[src/rtl/alarm_pkg.sv]
// Shared definitions for the anti-theft alarm front end: channel indices and
// the helper that sizes the per-channel debounce counter.
package alarm_pkg;

    localparam int NUM_CHANNELS = 5;

    localparam int CH_IGNITION  = 0;
    localparam int CH_BRAKE     = 1;
    localparam int CH_HIDDEN    = 2;
    localparam int CH_DRIVER    = 3;
    localparam int CH_PASSENGER = 4;

    typedef logic [NUM_CHANNELS-1:0] chan_vec_t;

    // Wide enough to hold DEBOUNCE_CYCLES itself, even though the count stops one short.
    function automatic int count_width(input int cycles);
        return $clog2(cycles + 1);
    endfunction

endpackage

[src/rtl/debounce_channel.sv]
// One switch channel: 2-FF synchronizer followed by a hold-time debouncer that
// emits single-cycle rise/fall pulses when a new level is accepted.
module debounce_channel
    import alarm_pkg::*;
#(
    parameter int   DEBOUNCE_CYCLES = 16,
    parameter logic RESET_LEVEL     = 1'b0
) (
    input  logic clock,
    input  logic systemReset,
    input  logic rawIn,
    output logic level,
    output logic rise,
    output logic fall
);

    localparam int            CW   = count_width(DEBOUNCE_CYCLES);
    localparam logic [CW-1:0] LAST = CW'(DEBOUNCE_CYCLES - 1);
    localparam logic [CW-1:0] ONE  = CW'(1);

    logic          sync_a_q, sync_a_d;
    logic          sync_b_q, sync_b_d;
    logic          level_q,  level_d;
    logic [CW-1:0] count_q,  count_d;
    logic          rise_q,   rise_d;
    logic          fall_q,   fall_d;

    // Next-state: synchronizer shift, counter advance/clear, level acceptance.
    always_comb begin
        sync_a_d = rawIn;
        sync_b_d = sync_a_q;
        level_d  = level_q;
        count_d  = '0;
        rise_d   = 1'b0;
        fall_d   = 1'b0;
        if (sync_b_q != level_q) begin
            if (count_q == LAST) begin
                level_d = sync_b_q;
                rise_d  = sync_b_q;
                fall_d  = ~sync_b_q;
            end else begin
                count_d = count_q + ONE;
            end
        end else begin
            count_d = '0;
        end
    end

    // State register; reset drops any partial count so no pulse can escape.
    always_ff @(posedge clock) begin
        if (systemReset) begin
            sync_a_q <= RESET_LEVEL;
            sync_b_q <= RESET_LEVEL;
            level_q  <= RESET_LEVEL;
            count_q  <= '0;
            rise_q   <= 1'b0;
            fall_q   <= 1'b0;
        end else begin
            sync_a_q <= sync_a_d;
            sync_b_q <= sync_b_d;
            level_q  <= level_d;
            count_q  <= count_d;
            rise_q   <= rise_d;
            fall_q   <= fall_d;
        end
    end

    assign level = level_q;
    assign rise  = rise_q;
    assign fall  = fall_q;

endmodule

[src/rtl/sensor_input_conditioner.sv]
// Conditions the five raw vehicle switches into clean levels and edge pulses
// for the alarm FSM.
module sensor_input_conditioner
    import alarm_pkg::*;
#(
    parameter int        DEBOUNCE_CYCLES = 16,
    parameter chan_vec_t RESET_LEVELS    = 5'b11000
) (
    input  logic                    clock,
    input  logic                    systemReset,
    input  logic                    ignitionRaw,
    input  logic                    brakeRaw,
    input  logic                    hiddenRaw,
    input  logic                    driverRaw,
    input  logic                    passengerRaw,
    output logic [NUM_CHANNELS-1:0] cleanLevel,
    output logic [NUM_CHANNELS-1:0] risePulse,
    output logic [NUM_CHANNELS-1:0] fallPulse,
    output logic                    anyDoorEvent
);

    chan_vec_t raw_s;
    chan_vec_t level_s;
    chan_vec_t rise_s;
    chan_vec_t fall_s;

    assign raw_s[CH_IGNITION]  = ignitionRaw;
    assign raw_s[CH_BRAKE]     = brakeRaw;
    assign raw_s[CH_HIDDEN]    = hiddenRaw;
    assign raw_s[CH_DRIVER]    = driverRaw;
    assign raw_s[CH_PASSENGER] = passengerRaw;

    for (genvar g = 0; g < NUM_CHANNELS; g++) begin : g_ch
        debounce_channel #(
            .DEBOUNCE_CYCLES (DEBOUNCE_CYCLES),
            .RESET_LEVEL     (RESET_LEVELS[g])
        ) u_ch (
            .clock       (clock),
            .systemReset (systemReset),
            .rawIn       (raw_s[g]),
            .level       (level_s[g]),
            .rise        (rise_s[g]),
            .fall        (fall_s[g])
        );
    end

    assign cleanLevel = level_s;
    assign risePulse  = rise_s;
    assign fallPulse  = fall_s;

    // Built from the pulse flops directly, so it lines up with the pulses.
    assign anyDoorEvent = rise_s[CH_DRIVER] | rise_s[CH_PASSENGER]
                        | fall_s[CH_DRIVER] | fall_s[CH_PASSENGER];

endmodule

[config.mk]
export PLATFORM = ihp-sg13g2
export DESIGN_NAME = sensor_input_conditioner
export DESIGN_NICKNAME = d
export VERILOG_FILES = /design/src/rtl/alarm_pkg.sv /design/src/rtl/debounce_channel.sv /design/src/rtl/sensor_input_conditioner.sv
export SDC_FILE = /design/constraint.sdc
export NUM_CORES = 1
export LEC_CHECK = 0
export ABC_AREA = 1
export BUFFER_PORTS_ARGS = -buffer_cell sg13g2_buf_2
export CORE_UTILIZATION = 50
export DETAILED_ROUTE_END_ITERATION = 16
export HOLD_SLACK_MARGIN = 0.08
export PLACE_DENSITY = 0.7
export SLEW_MARGIN = 20
export SYNTH_ARGS = -nofsm -noshare
export SYNTH_HDL_FRONTEND = slang
export SYNTH_SLANG_ARGS = --single-unit
[constraint.sdc]
create_clock -name clock -period 0.8 [get_ports clock]
set_clock_uncertainty 0.05 [all_clocks]
set_input_delay 0.08 -clock clock [delete_from_list [all_inputs] [get_ports clock]]
set_output_delay 0.08 -clock clock [all_outputs]
set_load 0.01 [all_outputs]
==> flow_metrics.tcl, run 1 <==
set metrics [dict create \
    worst_pin_slew_ns 0.1698 \
    dr.pass1.iters 4 \
    core-area_um2 7145 \
    grt_antenna_before_repair 0 \
    cts_buffer_depth 2 \
    gp_congestion 0.4755 \
    avgViaCountPerCell 4.565 \
    syn_to_final_growth_pct 28.56 \
    p_total_mw 4.467 \
    grt_pass1_vias 1483 \
    drive_above_1_share_pct 25.56 \
    hold_path_end "g_ch[0].u_ch.level$_SDFFE_PP0P_" \
    maxCapViolCount 0 \
    hp-class "in2reg" \
    setup_slack_ns -0.03227 \
    r2r.worst_path.cells 5 \
    start_util_pct 52.36 \
    fill_cells 346 \
    fp-row-count 22 \
    vias 1429 \
    cts_tree "built" \
    yosysTopAreaCell "dfrbpq_1" \
    rsz0062_at_grt "true" \
    p_clk_share_pct 21.6 \
    cts.clk_slew.worst_paths_ns 0.05 \
    hp-start "systemReset" \
    outcome "complete, but fails checks" \
    place.detailed.hpwl_mm 3.621 \
    max_freq_mhz 1202 \
    grt_pass1_wl_mm 8.121 \
    start_kind "register" \
    syn_inst 201 \
    fin_cells 313 \
    drt-initial-drc-count 27 \
    finalCritPeriodShare_pct 104.0 \
    worstPathArrival_ns 0.70 \
    numClockSinks 50 \
    period_minus_slack_ns 0.8323 \
    die_area_um2 14760 \
    critical_path_class "reg2out" \
    grt_max_degree 9 \
    busiest_layer "Metal2" \
    die_x_um 121.5 \
    synthFlopType "dfrbpq_1" \
    ios 23 \
    cts-htree-levels 3 \
    ys_seq_area_share_pct 65.47 \
    drv_fanout 0 \
    cp-end-kind "primary output" \
    cp.required_ns 0.67 \
    n_antenna_cell 0 \
    power_switching_uw 605.0 \
    register_area_um2 2471 \
    cts_root_buf "buf_4" \
    numPlacedInstances 280 \
    p_comb_share_pct 2.7 \
    metal3_usage_pct 7.809 \
    yosysWarnings 1 \
    power.internal_mw 3.861 \
    wl_per_cell_um 15.86 \
    nNetsFinal 316 \
    ir_drop_v 0.007092 \
    syn_area_per_cell_um2 18.61 \
    drt.antenna.violating_nets 0 \
    drv_slew 0 \
    synth_area_um2 3741 \
    rr_endpoint "g_ch[3].u_ch.level$_SDFFE_PP1P_" \
    use_metal4_pct 0 \
    cts_made_buffers 9 \
    pwr-share-seq_pct 75.7 \
    multi_input_area_um2 1101 \
    reg2reg_from "g_ch[3].u_ch.count_q[1]$_SDFF_PP0_" \
    post-route-drc-count 0 \
    hold_depth 2 \
    slew_headroom_pct 93.23 \
    die_h_um 121.5 \
    leakagePower_nw 170.1 \
    clock_latency_ns 0.23 \
    cp_max_fo 2 \
    ys_top_cells_by_area "dfrbpq_1, nor2_1, nand2_1, buf_1, inv_1" \
    p_sw_share_pct 13.55 \
    routed_wl_mm 4.965 \
    hold_viol_final 1 \
    whs_ns -0.03570 \
    grt-ovfl-total 0 \
    violations "hold timing, setup timing" \
    synth_top_area_share_pct 65.47 \
    io_buffers 22 \
    synth.distinct_cells 25 \
    metal2_usage_pct 13.25 \
    ys_seq_elements 50 \
    num_tap_cells 0 \
    ff2ff_setup_slack_ns 0 \
    p_per_area_nw_per_um2 928.6 \
    setup_viol 1 \
    grt_usage_pct 5.102 \
]
[cells in the mapped netlist (3+ instances only)]
| cell type | instances |
|---|---|
| dfrbpq_1 | 50 |
| nor2_1 | 21 |
| inv_1 | 20 |
| nand2_1 | 18 |
| buf_1 | 15 |
| nor3_1 | 12 |
| a21oi_1 | 11 |
| nand3_1 | 9 |
| nor2b_1 | 9 |
| nand2b_1 | 7 |
| xnor2_1 | 5 |
| o21ai_1 | 4 |
| nor3_2 | 3 |
[worst max-delay path by stage]
stage,start,endpoint,depth (start not counted)
after detailed placement,g_ch[2].u_ch.count_q[0]$_SDFF_PP0_,g_ch[2].u_ch.rise$_SDFF_PP0_,4
after CTS,g_ch[3].u_ch.fall$_SDFF_PP0_,anyDoorEvent,2
after floorplan,g_ch[3].u_ch.count_q[0]$_SDFF_PP0_,g_ch[3].u_ch.level$_SDFFE_PP1P_,5
after global routing,g_ch[3].u_ch.rise$_SDFF_PP0_,anyDoorEvent,2
final,g_ch[3].u_ch.rise$_SDFF_PP0_,anyDoorEvent,2
after global placement,g_ch[2].u_ch.count_q[0]$_SDFF_PP0_,g_ch[2].u_ch.rise$_SDFF_PP0_,4
[state kept, by name, indices dropped and copies added (netlist names)]
| register | flops |
|---|---|
| g_ch.u_ch.level | 5 |
| g_ch.u_ch.sync_b_q | 5 |
| g_ch.u_ch.fall | 5 |
| g_ch.u_ch.rise | 5 |
| g_ch.u_ch.sync_a_q | 5 |
| g_ch.u_ch.count_q | 25 |
[layout by cell type, fill, tap and decap left out]
cell           synthesis  routed
nor2_1                21      20
nor2b_1                9       9
buf_2                  0      27
inv_2                  2       3
or4_1                  1       1
xnor2_1                5       5
buf_4                  1       9
nor3_1                12       9
nand3_1                9       9
nor3_2                 3       6
and2_1                 2       2
nor4_2                 0       1
and3_1                 2       2
inv_4                  1       1
o21ai_1                4       4
a21oi_1               11       7
dfrbpq_2               0      12
nand2b_1               7       7
nor2_2                 2       3
a21oi_2                1       5
inv_1                 20      25
tiehi                  1      50
nand2_1               18       7
dfrbpq_1              50      38
dlygate4sd3_1          0       6
nand2_2                2      13
buf_1                 15      32
[timing repair]
item                       4_1_cts  5_1_grt
pin swaps                        3       23
setup buffers                    0       12
hold buffers                     5        1
hold endpoints to repair        11        7
setup endpoints to repair        4       42
gates resized for setup          4       34
[power groups by stage]
stage	Clock (mW)	Sequential, mW	Combinational [mW]
3_3_place_gp	0	3.42	0.0864
2_1_floorplan	0	3.42	0.0664
4_1_cts	1.00	3.37	0.104
5_1_grt	1.09	3.38	0.136
3_5_place_dp	0	3.42	0.0878
6_report	0.966	3.38	0.120
[metal layers]
metal | routed length [µm] | vias to the layer above | share of wire [%]
Metal3 | 1962 | 23 | 40
Metal5 | 0 | - | 0
Metal1 | - | 838 | -
Metal2 | 2911 | 568 | 59
Metal4 | 92 | 0 | 1.9
[logic make-up after synthesis]
family / synth area share, %
AOI/OAI and AO/OA: 4.025
xor gates and xnor gates: 1.940
buffers and inverters: 7.517
DFF: 65.47
other: 0.1940
and+or+nand+nor: 20.85
[per-stage QoR]
| step | TNS (ns) | setup WS (ns) | instance area [µm²] | util [%] |
|---|---|---|---|---|
| finish | -0.03227 | -0.03227 | 4810 | 67.32 |
| global placement | 0 | 0.008837 | 4331 | 60.61 |
| floorplan | 0 | 0.04570 | 4097 | - |
| detailed placement | -0.01014 | -0.01014 | 4331 | 60.61 |
| global route | -0.7781 | -0.08285 | 4810 | 67.32 |
| CTS | -0.04219 | -0.04219 | 4596 | 64.32 |
[layout make-up]
class / count / share of cell area [%]
tie cells: 50 / 7.544
clock buffers: 9 / 2.716
repair buffers: 65 / 11.96
clock inverters: 6 / 0.6790
multi-input cells: 110 / 22.90
inverters: 23 / 2.829
flip-flops and latches: 50 / 51.38
[critical path, cell delays in order, from the launching register on]
cell and delay [ns]:
dfrbpq_2 0.19, or4_1 0.19, buf_2 0.09
No activity file was read; power rests on OpenSTA's default activity.
==> run 2: changes to the inputs <==
Clock period 0.8 ns to 1 ns, I/O delays scaled along.
==> run 2 against run 1 <==
Against the previous run: the flow now finishes without violations; sequential share of layout area up 2.7 points; hold slack better by 0.16 ns; non-clock buffer count down 28; final area decreased by 5.8%; flip-flop and latch count stayed put; first-iteration DRC count up 110%; power fell by 20%; largest power group unchanged; highest routed layer unchanged.
==> flow_metrics.tcl, run 2 (synthesis gave the netlist of run 1 again) <==
set metrics [dict create \
    grt_usage_pct 4.898 \
    start_util_pct 52.36 \
    drv_slew 0 \
    cp_max_fo 1 \
    fin_cells 285 \
    period_minus_slack_ns 0.9168 \
    p_per_area_nw_per_um2 788.4 \
    slew_headroom_pct 93.56 \
    routed_wl_mm 4.584 \
    post-route-drc-count 0 \
    numPlacedInstances 257 \
    ir_drop_v 0.004672 \
    cts_buffer_depth 2 \
    worstPathArrival_ns 0.98 \
    core-area_um2 7145 \
    worst_pin_slew_ns 0.1614 \
    cp.required_ns 1.07 \
    wl_per_cell_um 16.08 \
    fin_setup_tns_ns 0 \
    rsz0062_at_grt "false" \
    io_buffers 22 \
    die_x_um 121.5 \
    grt_max_degree 9 \
    grt_pass1_vias 1407 \
    cts_made_buffers 9 \
    place.detailed.hpwl_mm 3.426 \
    n_antenna_cell 0 \
    leakagePower_nw 181.8 \
    cts.clk_slew.worst_paths_ns 0.05 \
    cts_tree "built" \
    grt-ovfl-total 0 \
    final_cell_mix "dfrbpq_1, tiehi, inv_1, buf_2, nor2_1" \
    die_area_um2 14760 \
    grt_pass1_wl_mm 7.804 \
    dr.pass1.iters 4 \
    gp_congestion 0.4681 \
    cts-htree-levels 3 \
    setup_viol 0 \
    cts_root_buf "buf_4" \
    outcome "complete, no violations" \
    drt-initial-drc-count 58 \
    grt_antenna_before_repair 0 \
    cp-end-kind "register" \
    start_kind "input pin" \
    top_register "g_ch.u_ch.count_q" \
    fp-row-count 22 \
    syn_to_final_growth_pct 21.10 \
    fill_cells 378 \
    largest_register_ffs 25 \
    hold_viol_final 0 \
    drt.antenna.violating_nets 0 \
    maxCapViolCount 0 \
    num_tap_cells 0 \
    nNetsFinal 288 \
    drv_fanout 0 \
    finalCritPeriodShare_pct 91.68 \
    numClockSinks 50 \
    drive_above_1_share_pct 15.79 \
    max_freq_mhz 1091 \
    multi_input_area_um2 1020 \
    avgViaCountPerCell 4.586 \
    clock_latency_ns 0.23 \
    hp-class "in2reg" \
    final_util_pct 63.41 \
    ios 23 \
    register_area_um2 2449 \
    die_h_um 121.5 \
    critical_path_class "in2reg" \
    vias 1307 \
]
==> run 2: path summary, 6_finish.rpt <==
check	from	endpoint	slack [ns]	cells past startpoint
max reg2reg	g_ch[2].u_ch.count_q[0]$_SDFF_PP0_	g_ch[2].u_ch.level$_SDFFE_PP0P_	0.09	6
min	systemReset	g_ch[3].u_ch.sync_b_q$_SDFF_PP1_	0.12	4
min reg2reg	g_ch[0].u_ch.sync_a_q$_SDFF_PP0_	g_ch[0].u_ch.sync_b_q$_SDFF_PP0_	0.21	1
max	passengerRaw	g_ch[4].u_ch.sync_a_q$_SDFF_PP1_	0.08	4
==> run 2: per-layer routing <==
| layer | wire length, µm | part of all wire [%] | track usage (%) | up-vias |
|---|---|---|---|---|
| Metal5 | 0 | 0 | 0 | - |
| Metal4 | 26 | 0.57 | 0 | 0 |
| Metal3 | 1917 | 42 | 7.338 | 6 |
| Metal2 | 2641 | 58 | 12.92 | 525 |
| Metal1 | - | - | - | 776 |
==> run 2: cell type report <==
| type | instances | share of cell area, % |
|---|---|---|
| multi-input combinational | 110 | 22.51 |
| tie | 50 | 8.010 |
| sequential | 50 | 54.06 |
| clock inverter | 6 | 0.7209 |
| clock buffer | 9 | 2.883 |
| inverter | 23 | 2.964 |
| timing repair buffer | 37 | 8.851 |
==> run 2: power breakdown <==
part           switching (mW)  internal [mW]
logic                  0.0471         0.0439
registers             0.00905           2.69
clock network           0.429          0.349
==> run 2: repair_timing <==
action	in CTS	in global routing
hold buffers	10	0
endpoints found under the setup margin	0	6
resized for setup	0	2
setup buffers	0	3
endpoints found under the hold margin	8	0
==> run 2: metrics by stage <==
step	worst slack (ns)	power (mW)	instance area (µm²)	hold WS (ns)
final	0.08320	3.572	4531	0.1195
after global routing	0.005349	3.692	4531	0.1201
after CTS	0.04626	3.596	4492	0.1148
after detailed placement	0.08807	2.802	4166	0.2047
after global placement	0.1418	2.801	4166	0.1983
after floorplan	0.2457	2.790	4097	0.1399
==> run 2: critical path: stages <==
cell	delay, ns
dlygate4sd3_1	0.36
buf_2	0.08
nand2b_1	0.07
dlygate4sd3_1	0.37
==> run 3: changes to the inputs <==
Settings changed: REMOVE_ABC_BUFFERS from default to 1.
==> run 3 against run 2 <==
Against the previous run: final cell count down 1.1%; sequential share of layout area up 0.46 points; flip-flop and latch count is the same; count of clock-buffer cells in the layout unchanged; critical path depth is the same; first-iteration DRC count decreased by 31%; hold slack worse by 0.028 ns; die area unchanged; wire length is 2.5% higher; fmax grew 1.0%; combinational power fell by 2%; via count shrank 0.54%.
==> flow_metrics.tcl, run 3 (synthesis gave the netlist of run 1 again) <==
set metrics [dict create \
    outcome "complete, no violations" \
    routed.top_layer "Metal4" \
    drv_fanout 0 \
    routed_wl_mm 4.699 \
    ff2ff_setup_slack_ns 0.11 \
    hold_depth 4 \
    clock_latency_ns 0.23 \
    largest_register_ffs 25 \
    num_tap_cells 0 \
    fill_cells 384 \
    fp-row-count 22 \
    cts.clk_slew.worst_paths_ns 0.05 \
    ios 23 \
    numPlacedInstances 257 \
    multi_input_area_um2 1003 \
    vias 1300 \
    dr.pass1.iters 3 \
    grt_pass1_vias 1473 \
    p_total_mw 3.570 \
    dpl_cell_area_um2 4166 \
    period_minus_slack_ns 0.9075 \
    place.detailed.hpwl_mm 3.456 \
    cp.required_ns 1.07 \
    cp-end-kind "register" \
    die_h_um 121.5 \
    die_x_um 121.5 \
    wl_metal2_mm 2.685 \
    hp-class "in2reg" \
    post-route-drc-count 0 \
    die_area_um2 14760 \
    start_kind "input pin" \
    max_freq_mhz 1102 \
    gp_congestion 0.4784 \
    syn_to_final_growth_pct 20.08 \
    fin_cells 282 \
    maxCapViolCount 0 \
    register_area_um2 2449 \
    grt_usage_pct 4.968 \
    n_antenna_cell 0 \
    drive_above_1_share_pct 15.25 \
    drt.antenna.violating_nets 0 \
    drv_slew 0 \
    top_register "g_ch.u_ch.count_q" \
    grt_pass1_wl_mm 7.963 \
    p_per_area_nw_per_um2 794.6 \
    cts_buffer_depth 2 \
    leakagePower_nw 181.3 \
    final_cell_mix "dfrbpq_1, tiehi, inv_1, buf_2, nor2_1" \
    cts_root_buf "buf_4" \
    finalCritPeriodShare_pct 90.75 \
    rr_endpoint "g_ch[4].u_ch.rise$_SDFF_PP0_" \
    grt_max_degree 9 \
    drt-initial-drc-count 40 \
    metal3_length_mm 1.993 \
    post_cts.repair.setup_buffers 0 \
    rsz0062_at_grt "false" \
    ir_drop_v 0.004581 \
    cts-htree-levels 3 \
    io_buffers 22 \
    cts_made_buffers 9 \
    stdcell_area_um2 4492 \
    cp_max_fo 1 \
    slew_headroom_pct 93.95 \
    reg2reg_from "g_ch[4].u_ch.count_q[0]$_SDFF_PP0_" \
    critical_path_class "in2reg" \
    wl_metal4_um 20 \
    core-area_um2 7145 \
    nNetsFinal 285 \
    avgViaCountPerCell 4.610 \
    cts_tree "built" \
    worstPathArrival_ns 0.98 \
    wl_per_cell_um 16.66 \
    setup_viol 0 \
    hold_viol_final 0 \
    grt-ovfl-total 0 \
    fin_setup_tns_ns 0 \
    numClockSinks 50 \
    hold_path_end "g_ch[0].u_ch.fall$_SDFF_PP0_" \
    start_util_pct 52.36 \
    worst_pin_slew_ns 0.1518 \
    hp-start "systemReset" \
    r2r.worst_path.cells 4 \
    grt_antenna_before_repair 0 \
]
[run 3: metrics by stage]
stage	hold WS [ns]	util [%]	setup WS, ns
after floorplan	0.1027	-	0.2442
after global placement	0.1990	58.30	0.1354
after detailed placement	0.2025	58.30	0.1093
after CTS	0.08570	62.87	0.1064
after global routing	0.09499	62.87	0.01873
final	0.09169	62.87	0.09247
[run 3: cell type report]
cell class	instances	area share [%]
Timing Repair Buffer	34	8.441
Inverter	23	2.989
Clock buffer	9	2.908
Tie cell	50	8.078
Multi-Input combinational cell	110	22.33
Clock inverter	6	0.7270
Sequential cell	50	54.52
[run 3: repair_timing]
| action | CTS | global route |
|---|---|---|
| hold buffers | 10 | 0 |
| endpoints found under the hold margin | 9 | 0 |
| gates resized for setup | 0 | 0 |
[run 3: report_power, final]
group,total [mW],switching [mW],internal [mW]
combinational,0.0894,0.0461,0.0433
sequential,2.70,0.00847,2.69
clock,0.778,0.429,0.349
[run 3: per-layer routing]
metal,vias up,GRT usage [%]
Metal1,766,-
Metal2,526,12.70
Metal3,8,7.759
Metal4,0,0
Metal5,-,0
[run 3: worst max-delay path by stage]
stage	start	slack [ns]	endpoint
after floorplan	g_ch[3].u_ch.count_q[0]$_SDFF_PP0_	0.24	g_ch[3].u_ch.level$_SDFFE_PP1P_
after global routing	g_ch[4].u_ch.count_q[0]$_SDFF_PP0_	0.02	g_ch[4].u_ch.rise$_SDFF_PP0_
after CTS	g_ch[4].u_ch.count_q[0]$_SDFF_PP0_	0.11	g_ch[4].u_ch.rise$_SDFF_PP0_
final	ignitionRaw	0.09	g_ch[0].u_ch.sync_a_q$_SDFF_PP0_
after detailed placement	systemReset	0.11	g_ch[4].u_ch.count_q[3]$_SDFF_PP0_
after global placement	systemReset	0.14	g_ch[4].u_ch.count_q[2]$_SDFF_PP0_
[run 3: worst max-delay path, stage by stage]
cell	delay, ns
dlygate4sd3_1	0.35
buf_2	0.07
nor2b_1	0.08
dlygate4sd3_1	0.37
